[config.mk]
export PLATFORM = ihp-sg13g2
export DESIGN_NAME = zmem_access_ctrl
export DESIGN_NICKNAME = d
export VERILOG_FILES = /design/src/rtl/zmem_pkg.sv /design/src/rtl/zmem_rd_tag_pipe.sv /design/src/rtl/zmem_access_ctrl.sv
export SDC_FILE = /design/constraint.sdc
export NUM_CORES = 1
export LEC_CHECK = 0
export BUFFER_PORTS_ARGS = -buffer_cell sg13g2_buf_2
export CORE_MARGIN = 20
export CORE_UTILIZATION = 60
export CTS_CLUSTER_DIAMETER = 40
export DETAILED_ROUTE_END_ITERATION = 12
export GPL_ROUTABILITY_DRIVEN = 0
export GPL_TIMING_DRIVEN = 0
export PLACE_DENSITY = 0.9
export SYNTH_ARGS = -nofsm -noshare
export SYNTH_HDL_FRONTEND = slang
export SYNTH_SLANG_ARGS = --single-unit
export TNS_END_PERCENT = 5
[constraint.sdc]
create_clock -name clk -period 5 [get_ports clk]
set_input_delay 0.25 -clock clk [delete_from_list [all_inputs] [get_ports clk]]
set_output_delay 0.25 -clock clk [all_outputs]
set_load 0.05 [all_outputs]
[src/rtl/zmem_pkg.sv]
// Shared types and helpers for the Z memory access controller.
package zmem_pkg;

    typedef enum logic [1:0] {
        IDLE  = 2'd0,
        SWEEP = 2'd1,
        DRAIN = 2'd2
    } state_e;

    typedef enum logic {
        REQ_WRITE = 1'b0,
        REQ_SWEEP = 1'b1
    } req_e;

    // Two rows are read per cycle; an odd row count leaves a half-used final pair.
    function automatic int unsigned pairs_per_col(input int unsigned n);
        return (n + 1) / 2;
    endfunction

    // Counter width that never collapses to zero bits.
    function automatic int unsigned idx_width(input int unsigned n);
        return (n > 1) ? $clog2(n) : 1;
    endfunction

endpackage

[src/rtl/zmem_rd_tag_pipe.sv]
// Delays the read tag so it lines up with data returning from the memory.
module zmem_rd_tag_pipe #(
    parameter int unsigned WIDTH   = 1,
    parameter int unsigned LATENCY = 1
) (
    input  logic             clk,
    input  logic             rst,
    input  logic [WIDTH-1:0] i_tag,
    output logic [WIDTH-1:0] o_tag
);

    logic [WIDTH-1:0] r_pipe [LATENCY];

    always_ff @(posedge clk or posedge rst) begin
        if (rst) begin
            for (int i = 0; i < LATENCY; i++) begin
                r_pipe[i] <= '0;
            end
        end else begin
            r_pipe[0] <= i_tag;
            for (int i = 1; i < LATENCY; i++) begin
                r_pipe[i] <= r_pipe[i-1];
            end
        end
    end

    assign o_tag = r_pipe[LATENCY-1];

endmodule

[src/rtl/zmem_access_ctrl.sv]
// Owns the Z memory: arbitrates loader writes against full-matrix sweeps
// and streams tagged row pairs back to the update engine.
module zmem_access_ctrl
    import zmem_pkg::*;
#(
    parameter int unsigned DATA_WIDTH = 16,
    parameter int unsigned ADDR_WIDTH = 13,
    parameter int unsigned M          = 1024,
    parameter int unsigned N          = 7,
    parameter int unsigned LATENCY    = 1
) (
    input  logic                  clk,
    input  logic                  rst,
    input  logic                  i_wr_valid,
    output logic                  o_wr_ready,
    input  logic [$clog2(N)-1:0]  i_wr_row,
    input  logic [$clog2(M)-1:0]  i_wr_col,
    input  logic [DATA_WIDTH-1:0] i_wr_data,
    output logic                  o_wr_err,
    input  logic                  i_sweep_start,
    output logic                  o_sweep_busy,
    output logic                  o_sweep_done,
    output logic                  o_rd_valid,
    output logic [DATA_WIDTH-1:0] o_rd_data0,
    output logic [DATA_WIDTH-1:0] o_rd_data1,
    output logic [1:0]            o_rd_mask,
    output logic [$clog2(M)-1:0]  o_rd_col,
    output logic                  o_rd_last,
    output logic                  o_mem_read_en,
    output logic                  o_mem_write_en,
    output logic [ADDR_WIDTH-1:0] o_mem_addr1,
    output logic [ADDR_WIDTH-1:0] o_mem_addr2,
    output logic [DATA_WIDTH-1:0] o_mem_din1,
    input  logic [DATA_WIDTH-1:0] i_mem_dout1,
    input  logic [DATA_WIDTH-1:0] i_mem_dout2,
    input  logic                  i_mem_dout_valid
);

    localparam int unsigned CW    = $clog2(M);
    localparam int unsigned P     = pairs_per_col(N);
    localparam int unsigned PW    = idx_width(P);
    localparam bit          ODD_N = (N % 2) == 1;

    typedef struct packed {
        logic          valid;
        logic [1:0]    mask;
        logic [CW-1:0] col;
        logic          last;
        logic          fin;
    } tag_t;

    localparam int unsigned TAG_W = $bits(tag_t);

    state_e        r_state;
    req_e          r_rr_last;
    logic [CW-1:0] r_col;
    logic [PW-1:0] r_pair;
    logic          r_wr_err;

    logic                  w_wr_oob;
    logic                  w_wr_grant;
    logic                  w_sw_grant;
    logic                  w_in_sweep;
    logic                  w_last_pair;
    logic                  w_last_col;
    logic                  w_odd_tail;
    logic                  w_rd_fire;
    logic [ADDR_WIDTH-1:0] w_wr_addr;
    logic [ADDR_WIDTH-1:0] w_rd_base;
    logic [ADDR_WIDTH-1:0] w_rd_addr1;
    logic [ADDR_WIDTH-1:0] w_rd_addr2;
    tag_t                  w_tag_in;
    tag_t                  w_tag_out;

    // Arbitration: on a tie, the requester that did not win last time goes.
    assign w_wr_grant = !rst && (r_state == IDLE) && i_wr_valid &&
                        (!i_sweep_start || (r_rr_last == REQ_SWEEP));
    assign w_sw_grant = (r_state == IDLE) && i_sweep_start &&
                        (!i_wr_valid || (r_rr_last == REQ_WRITE));
    assign w_wr_oob   = (32'(i_wr_row) >= N) || (32'(i_wr_col) >= M);
    assign w_wr_addr  = ADDR_WIDTH'(i_wr_col) * ADDR_WIDTH'(N) + ADDR_WIDTH'(i_wr_row);

    assign w_in_sweep  = (r_state == SWEEP);
    assign w_last_pair = (32'(r_pair) == P - 1);
    assign w_last_col  = (32'(r_col) == M - 1);
    assign w_odd_tail  = ODD_N && w_last_pair;
    assign w_rd_base   = ADDR_WIDTH'(r_col) * ADDR_WIDTH'(N);
    assign w_rd_addr1  = w_rd_base + ADDR_WIDTH'({r_pair, 1'b0});
    assign w_rd_addr2  = w_odd_tail ? w_rd_addr1 : w_rd_addr1 + ADDR_WIDTH'(1);

    always_comb begin
        w_tag_in       = '0;
        w_tag_in.valid = w_in_sweep;
        w_tag_in.mask  = w_odd_tail ? 2'b01 : 2'b11;
        w_tag_in.col   = r_col;
        w_tag_in.last  = w_last_pair;
        w_tag_in.fin   = w_last_pair && w_last_col;
    end

    zmem_rd_tag_pipe #(
        .WIDTH   (TAG_W),
        .LATENCY (LATENCY)
    ) u_tag_pipe (
        .clk   (clk),
        .rst   (rst),
        .i_tag (w_tag_in),
        .o_tag (w_tag_out)
    );

    always_ff @(posedge clk or posedge rst) begin
        if (rst) begin
            r_state   <= IDLE;
            r_rr_last <= REQ_WRITE;
            r_col     <= '0;
            r_pair    <= '0;
            r_wr_err  <= 1'b0;
        end else begin
            r_wr_err <= w_wr_grant && w_wr_oob;
            case (r_state)
                IDLE: begin
                    if (w_sw_grant) begin
                        r_state   <= SWEEP;
                        r_rr_last <= REQ_SWEEP;
                        r_col     <= '0;
                        r_pair    <= '0;
                    end else if (w_wr_grant) begin
                        r_rr_last <= REQ_WRITE;
                    end
                end
                SWEEP: begin
                    if (w_last_pair) begin
                        r_pair <= '0;
                        if (w_last_col) begin
                            r_state <= DRAIN;
                        end else begin
                            r_col <= r_col + CW'(1);
                        end
                    end else begin
                        r_pair <= r_pair + PW'(1);
                    end
                end
                DRAIN: begin
                    // Leave once the final pair's tag has come out of the pipe.
                    if (w_tag_out.valid && w_tag_out.fin) begin
                        r_state <= IDLE;
                    end
                end
                default: r_state <= IDLE;
            endcase
        end
    end

    assign o_wr_ready     = w_wr_grant;
    assign o_wr_err       = r_wr_err;
    assign o_mem_write_en = w_wr_grant && !w_wr_oob;
    assign o_mem_read_en  = w_in_sweep;
    assign o_mem_addr1    = w_in_sweep ? w_rd_addr1 : (o_mem_write_en ? w_wr_addr : '0);
    assign o_mem_addr2    = w_in_sweep ? w_rd_addr2 : '0;
    assign o_mem_din1     = o_mem_write_en ? i_wr_data : '0;
    assign o_sweep_busy   = (r_state != IDLE);

    // Read side is unregistered: tag and memory data meet combinationally.
    assign w_rd_fire    = i_mem_dout_valid && w_tag_out.valid;
    assign o_rd_valid   = w_rd_fire;
    assign o_rd_data0   = w_rd_fire ? i_mem_dout1 : '0;
    assign o_rd_data1   = w_rd_fire ? i_mem_dout2 : '0;
    assign o_rd_mask    = w_rd_fire ? w_tag_out.mask : 2'b00;
    assign o_rd_col     = w_rd_fire ? w_tag_out.col : '0;
    assign o_rd_last    = w_rd_fire && w_tag_out.last;
    assign o_sweep_done = w_tag_out.valid && w_tag_out.fin;

endmodule
==> metrics, run 1 <==
skew final 0.00730 ns; Crit. End Element output pin; max-fanout violation count 0; Mean Syn Cell Area 11.5 um^2; TritonCTS Buffers 9; fillcell total 673; Max-Cap Viols 0; number of well taps 0; Worst Path Required 4.75 ns; GRT overflow 0; clk buf depth 2; area grow syn2layout 22.8%; Max Slew Vio Count 0; Post-CTS Setup Bufs 0; PostCTS Resize Cnt 0; Num Clock Sinks 31; largest net degree at the start of global routing 11; Comb pwr share 71.2%; worst ir drop on vdd 0.00540 V; Mapped Cells 726; most frequent cells in the layout 162 x buf_2, 100 x buf_1, 91 x o21ai_1; final setup fails 0; leakage 260 nW; Switching Fraction 48.9%; n_diodes 0; clock insertion delay at the later pin of the skew report 0.22 ns; post-route design area 10200 um^2; Core ar. 13300 um^2; NetSw 0.922 mW; dpl cell area 10100 um^2; Crit Path Category flop to output pin; Int Pwr 0.961 mW; Pwr Density 184 nW/um^2; # hold bufs at CTS 0; Nets 1009; Ys Warns 1; first-pass GRT wire length 35.5 mm; Worst Max-Slew Pin Slew 0.415 ns; Mapped Area 8320 um^2; commonest non-fill, non-tap cell in the layout buf_2; post-DP HPWL 19.9 mm; vias in the first global route 5548; All-Layer GR Usage 12.3%; total I/O pin count 160; RSZ-0062 raised after global routing no; Rel. slew slack 83.5%; IO buf count 147; initial antenna violation count 0; area of the multi-input gates 5800 um^2; Routed WL 23.8 mm; share of layout cells above drive strength 1 21.3%; num rows 30; syn_nets 792; CP max FO 8; vias per cell 6.48; Worst-path clk slew 0.04 ns; Peak Freq 346 MHz; Routed Antenna Nets 0; utilization after layout 76.6%; Initial DRC Count 556; Seq cells post-synth 31; status finished clean; Die Area 24900 um^2; Initial Util 62.4%; register share of total power 22.1%; depth of the CTS H-tree 3; Clk network pwr share 6.7%; min-delay worst type flop to flop; Die W 158 um; drt wl/cell 25.3 um; crit path time final 2.89 ns; period utilization 57.8%; Synth cell types 38; setup tns final 0 ns; chip height 158 um; via count 6101; Initial DRT Pass Iterations 6; worst path arrival time 2.64 ns; TritonCTS clock tree built; crit path launch type flop; final hold vios 0; clk root buf buf_4; Seq/Total Area, Yosys 18.3%; residual DRC count 0; register area 1520 um^2
==> cells by family after synthesis <==
| kind of cell | after synthesis | synth area share [%] |
|---|---|---|
| xor gates and xnor gates | 43 | 7.50 |
| and+or+nand+nor | 352 | 37.8 |
| muxes | 8 | 1.74 |
| buffers and inverters | 104 | 12.0 |
| DFF | 31 | 18.3 |
| AOI/OAI and AO/OA | 187 | 22.6 |
| other | 1 | 0.0872 |
==> routing by layer <==
layer	wire length, um	GRT usage [%]
Metal4	2170	0.652
Metal2	12400	33.4
Metal3	9150	17.2
Metal5	162	0
==> Yosys cell counts <==
library cell	instances	share of area, %
or2_1	12	1.3
inv_1	27	1.8
mux2_1	8	1.7
a22oi_1	19	2.5
and4_1	5	0.87
nand3b_1	12	1.8
buf_1	41	3.6
nand2_2	1	0.13
nor4_2	1	0.26
nor4_1	9	1.2
a21oi_2	1	0.17
and2_2	1	0.13
buf_4	8	1.4
xor2_1	6	1.0
and2_1	78	8.5
nand2_1	55	4.8
dfrbpq_1	31	18
or4_1	3	0.52
buf_16	2	1.1
nand3_1	21	2.3
nor3_2	1	0.20
nor3_1	12	1.3
nand2b_1	32	3.5
buf_8	8	2.3
or3_1	1	0.15
nor2_1	68	5.9
buf_2	15	1.6
nand4_1	9	1.2
xnor2_1	37	6.5
a21oi_1	43	4.7
inv_2	3	0.26
nor2b_1	23	2.5
a21o_1	19	2.9
and3_1	4	0.61
o21ai_1	91	9.9
a221oi_1	14	2.4
nor2b_2	4	0.61
tiehi	1	0.087
==> registers in the layout, indices dropped and copies added, names as in the netlist <==
signal and flops:
r_state 2, r_col 10, r_rr_last 1, o_wr_err 1, r_pair 2, u_tag_pipe.o_tag 15
==> worst max-delay path, stage by stage, from the launching register on <==
cell and delay, ns:
dfrbpq_1 0.20, buf_4 0.11, buf_1 0.17, buf_2 0.13, buf_1 0.16, buf_4 0.15
buf_1 0.20, o21ai_1 0.11, a22oi_1 0.12, a21oi_1 0.14, o21ai_1 0.12, nand2_1 0.11
nor4_2 0.22, nand3b_1 0.16, mux2_1 0.16, buf_2 0.15
==> power groups by stage <==
stage	logic [mW]	registers, mW	clock network [mW]
after global placement	1.26	0.420	0
after CTS	1.33	0.417	0.129
after global routing	1.41	0.420	0.137
after floorplan	0.982	0.418	0
final	1.34	0.417	0.126
after detailed placement	1.32	0.421	0
==> metrics by stage <==
stage / setup WS (ns) / total power [mW] / instances / hold WS, ns
floorplan: 2.41 / 1.40 / 726 / 0.192
global placement: 2.28 / 1.68 / 873 / 0.198
detailed placement: 2.41 / 1.74 / 931 / 0.205
CTS: 2.15 / 1.87 / 941 / 0.209
global route: 1.95 / 1.97 / 942 / 0.213
finish: 2.11 / 1.88 / 942 / 0.210
==> layout make-up <==
type                    instances  area share [%]
flip-flops and latches         31            14.9
inverters                      30            1.65
repair buffers                206            17.2
multi-input cells             590            56.7
tie cells                       1          0.0710
plain buffers                  74            8.11
clock buffers                   9            1.28
clock inverters                 1          0.0533
==> worst paths after layout <==
kind | cells after the start | slack [ns] | endpoint | start
max | 15 | 2.11 | o_mem_addr2[11] | r_col[5]
min | 0 | 0.21 | u_tag_pipe.o_tag[10] | r_col[8]
max reg2reg | 13 | 2.51 | r_col[2] | r_col[2]
min reg2reg | 0 | 0.21 | u_tag_pipe.o_tag[10] | r_col[8]
max in group asynchronous | 5 | 3.96 | u_tag_pipe.o_tag[4] | rst
min in group asynchronous | 3 | 0.45 | u_tag_pipe.o_tag[10] | rst
No activity file was read; power rests on OpenSTA's default activity.
==> run 2: changes to the inputs <==
--- a/config.mk
+++ b/config.mk
@@ -7,12 +7,12 @@
 export LEC_CHECK = 0
 export BUFFER_PORTS_ARGS = -buffer_cell sg13g2_buf_2
 export CORE_MARGIN = 20
-export CORE_UTILIZATION = 60
+export CORE_UTILIZATION = 56
 export CTS_CLUSTER_DIAMETER = 40
 export DETAILED_ROUTE_END_ITERATION = 12
 export GPL_ROUTABILITY_DRIVEN = 0
 export GPL_TIMING_DRIVEN = 0
-export PLACE_DENSITY = 0.9
+export PLACE_DENSITY = 0.84
 export SYNTH_ARGS = -nofsm -noshare
 export SYNTH_HDL_FRONTEND = slang
 export SYNTH_SLANG_ARGS = --single-unit
==> constraint.sdc (replaced) <==
create_clock -name clk -period 3 [get_ports clk]
set_input_delay 0.15 -clock clk [delete_from_list [all_inputs] [get_ports clk]]
set_output_delay 0.15 -clock clk [all_outputs]
set_load 0.05 [all_outputs]
==> run 2 against run 1 <==
Against the previous run: power up 67%; sequential share of layout area about the same; cell area up 0.18%; global-route usage down 0.21 points; largest power group unchanged; register-to-register slack worse by 2.1 ns; critical path depth down 1; count of clock-buffer cells in the layout unchanged; flip-flop and latch count unchanged.
==> metrics, run 2 (synthesis gave the netlist of run 1 again) <==
status finished clean; Slowest-stage cell, CP nor4_1; Max Slew Vio Count 0 (unchanged); Nets 1010 (+0.099%); chip height 162 um (+2.6%); initial antenna violation count 0 (unchanged); Initial Util 58.5% (-3.9 points); total power 3.14 mW (+67%); critical path cell sequence buf_4 > buf_1 > buf_2 > buf_1 > buf_4 > buf_1 > o21ai_1 > xnor2_1 > xnor2_1 > nor4_1 > or2_1 > nand3b_1 > mux2_1 > buf_2; IO buf count 147 (unchanged); area grow syn2layout 23.0%; RSZ-0062 raised after global routing no; Rel. slew slack 81.1% (-2.4 points); # hold bufs at CTS 0 (unchanged); n_diodes 0 (unchanged); Peak Freq 354 MHz; TritonCTS Buffers 9 (unchanged); Worst Path Required 2.85 ns (-1.90 ns); crit path time final 2.83 ns; share of layout cells above drive strength 1 21.4% (+0.083 points); flip-flop count of the largest register after layout 15 (unchanged); WL Metal2 11.1 mm (-10%); total I/O pin count 160 (unchanged); TritonCTS clock tree built; utilization after layout 71.9% (-4.7 points); Initial DRT Pass Iterations 4 (-2); num rows 31 (+3.3%); post-DP HPWL 20.4 mm (+2.6%); DR WL Metal4 2.01 mm (-7.2%); clk root buf buf_4; number of well taps 0 (unchanged); worst path arrival time 2.68 ns (+0.04 ns); Core ar. 14200 um^2 (+6.7%); clk buf depth 2 (unchanged); All-Layer GR Usage 12.1% (-0.21 points); crit path launch type flop; Die Area 26200 um^2 (+5.3%); max incr delay on CP 0.22 ns (about the same); Pwr Density 307 nW/um^2 (+67%); largest net degree at the start of global routing 11 (unchanged); Die W 162 um (+2.6%); min-delay worst type input port to flop; vias in the first global route 5563 (+0.27%); via count 5929 (-2.8%); Worst Max-Slew Pin Slew 0.474 ns (+0.0595 ns); Worst-path clk slew 0.04 ns (about the same); Metal3 wire len 11.0 mm (+21%); commonest non-fill, non-tap cell in the layout buf_2; depth of the CTS H-tree 3 (unchanged); clock insertion delay at the later pin of the skew report 0.21 ns (about the same); vias per cell 6.29 (-2.9%); residual DRC count 0 (unchanged); Num Clock Sinks 31 (unchanged); first-pass GRT wire length 37.3 mm (+5.0%); Top delay family on crit path buffers and inverters; skew final 0.00487 ns (-0.00243 ns); Routed Antenna Nets 0 (unchanged); CP max FO 8 (unchanged); Max-Cap Viols 0 (unchanged); setup tns final 0 ns (unchanged); GRT overflow 0 (unchanged); period utilization 94.2%; Buf/Inv on CP 7 (unchanged); most frequent CP cell buf_1; most frequent cells in the layout 162 x buf_2, 101 x buf_1, 91 x o21ai_1; Routed WL 24.2 mm (+1.4%); worst ir drop on vdd 0.0100 V (+86%); leakage 313 nW (+20%); drt wl/cell 25.6 um (+1.3%); final setup fails 0 (unchanged); Crit Path Category flop to output pin; Crit. End Element output pin; final hold vios 0 (unchanged); max-fanout violation count 0 (unchanged); Initial DRC Count 474 (-15%); fillcell total 755 (+12%)
[run 2: cell count changes in the layout (fill, tap and decap cells not counted), sizes merged]
cell	previous run	this run
buf	289	290
[run 2: metal layers]
| metal | track usage (%) | up-vias | share of wire, % |
|---|---|---|---|
| Metal1 | - | 2899 | - |
| Metal2 | 30.5 | 2637 | 46 |
| Metal3 | 18.7 | 390 | 46 |
| Metal4 | 0.801 | 3 | 8.3 |
| Metal5 | 0 | - | 0.017 |
[run 2: metrics by stage]
| stage | instances | area, um^2 | setup slack [ns] | hold WS [ns] |
|---|---|---|---|---|
| 2_1_floorplan | 726 | 8320 | 0.612 | 0.192 |
| 3_3_place_gp | 873 | 9650 | 0.688 | 0.203 |
| 3_5_place_dp | 930 | 10100 | 0.454 | 0.206 |
| 4_1_cts | 940 | 10200 | 0.193 | 0.136 |
| 5_1_grt | 943 | 10200 | 0.00588 | 0.142 |
| 6_report | 943 | 10200 | 0.175 | 0.141 |
[run 2: layout make-up]
| class | count | area (um^2) | share of cell area [%] |
|---|---|---|---|
| plain buffers | 74 | 829 | 8.10 |
| clock buffers | 9 | 131 | 1.28 |
| clock inverters | 1 | 5.44 | 0.0532 |
| inverters | 30 | 169 | 1.65 |
| multi-input cells | 590 | 5810 | 56.7 |
| flip-flops and latches | 31 | 1520 | 14.8 |
| tie cells | 1 | 7.26 | 0.0709 |
| repair buffers | 207 | 1770 | 17.3 |
[run 2: final timing paths]
kind / cells past startpoint / slack (ns) / startpoint / end
setup / recovery: 14 / 0.17 / r_col[5] / o_mem_addr2[11]
hold / removal: 3 / 0.14 / i_sweep_start / r_rr_last
setup reg to reg: 13 / 0.46 / r_col[2] / r_col[1]
hold reg to reg: 0 / 0.22 / r_col[7] / u_tag_pipe.o_tag[9]
max in group asynchronous: 5 / 2.14 / rst / r_col[3]
min in group asynchronous: 3 / 0.35 / rst / r_col[0]
[run 2: power breakdown]
| group | internal (mW) | total [mW] | switching (mW) |
|---|---|---|---|
| logic | 0.824 | 2.25 | 1.42 |
| clock network | 0.110 | 0.200 | 0.0893 |
| registers | 0.670 | 0.696 | 0.0252 |
| total | 1.60 | 3.14 | 1.54 |
[run 2: worst min-delay path, delay by kind of cell]
family                 cells  cell delay, ns
AO/OA/AOI/OAI              1            0.05
AND/OR/NAND/NOR            1            0.05
buffers and inverters      1            0.06
[run 2: timing repair]
item	CTS	global route
hold endpoints to repair	0	0
endpoints found under the setup margin	0	2
resized for setup	0	1
setup buffers	0	1
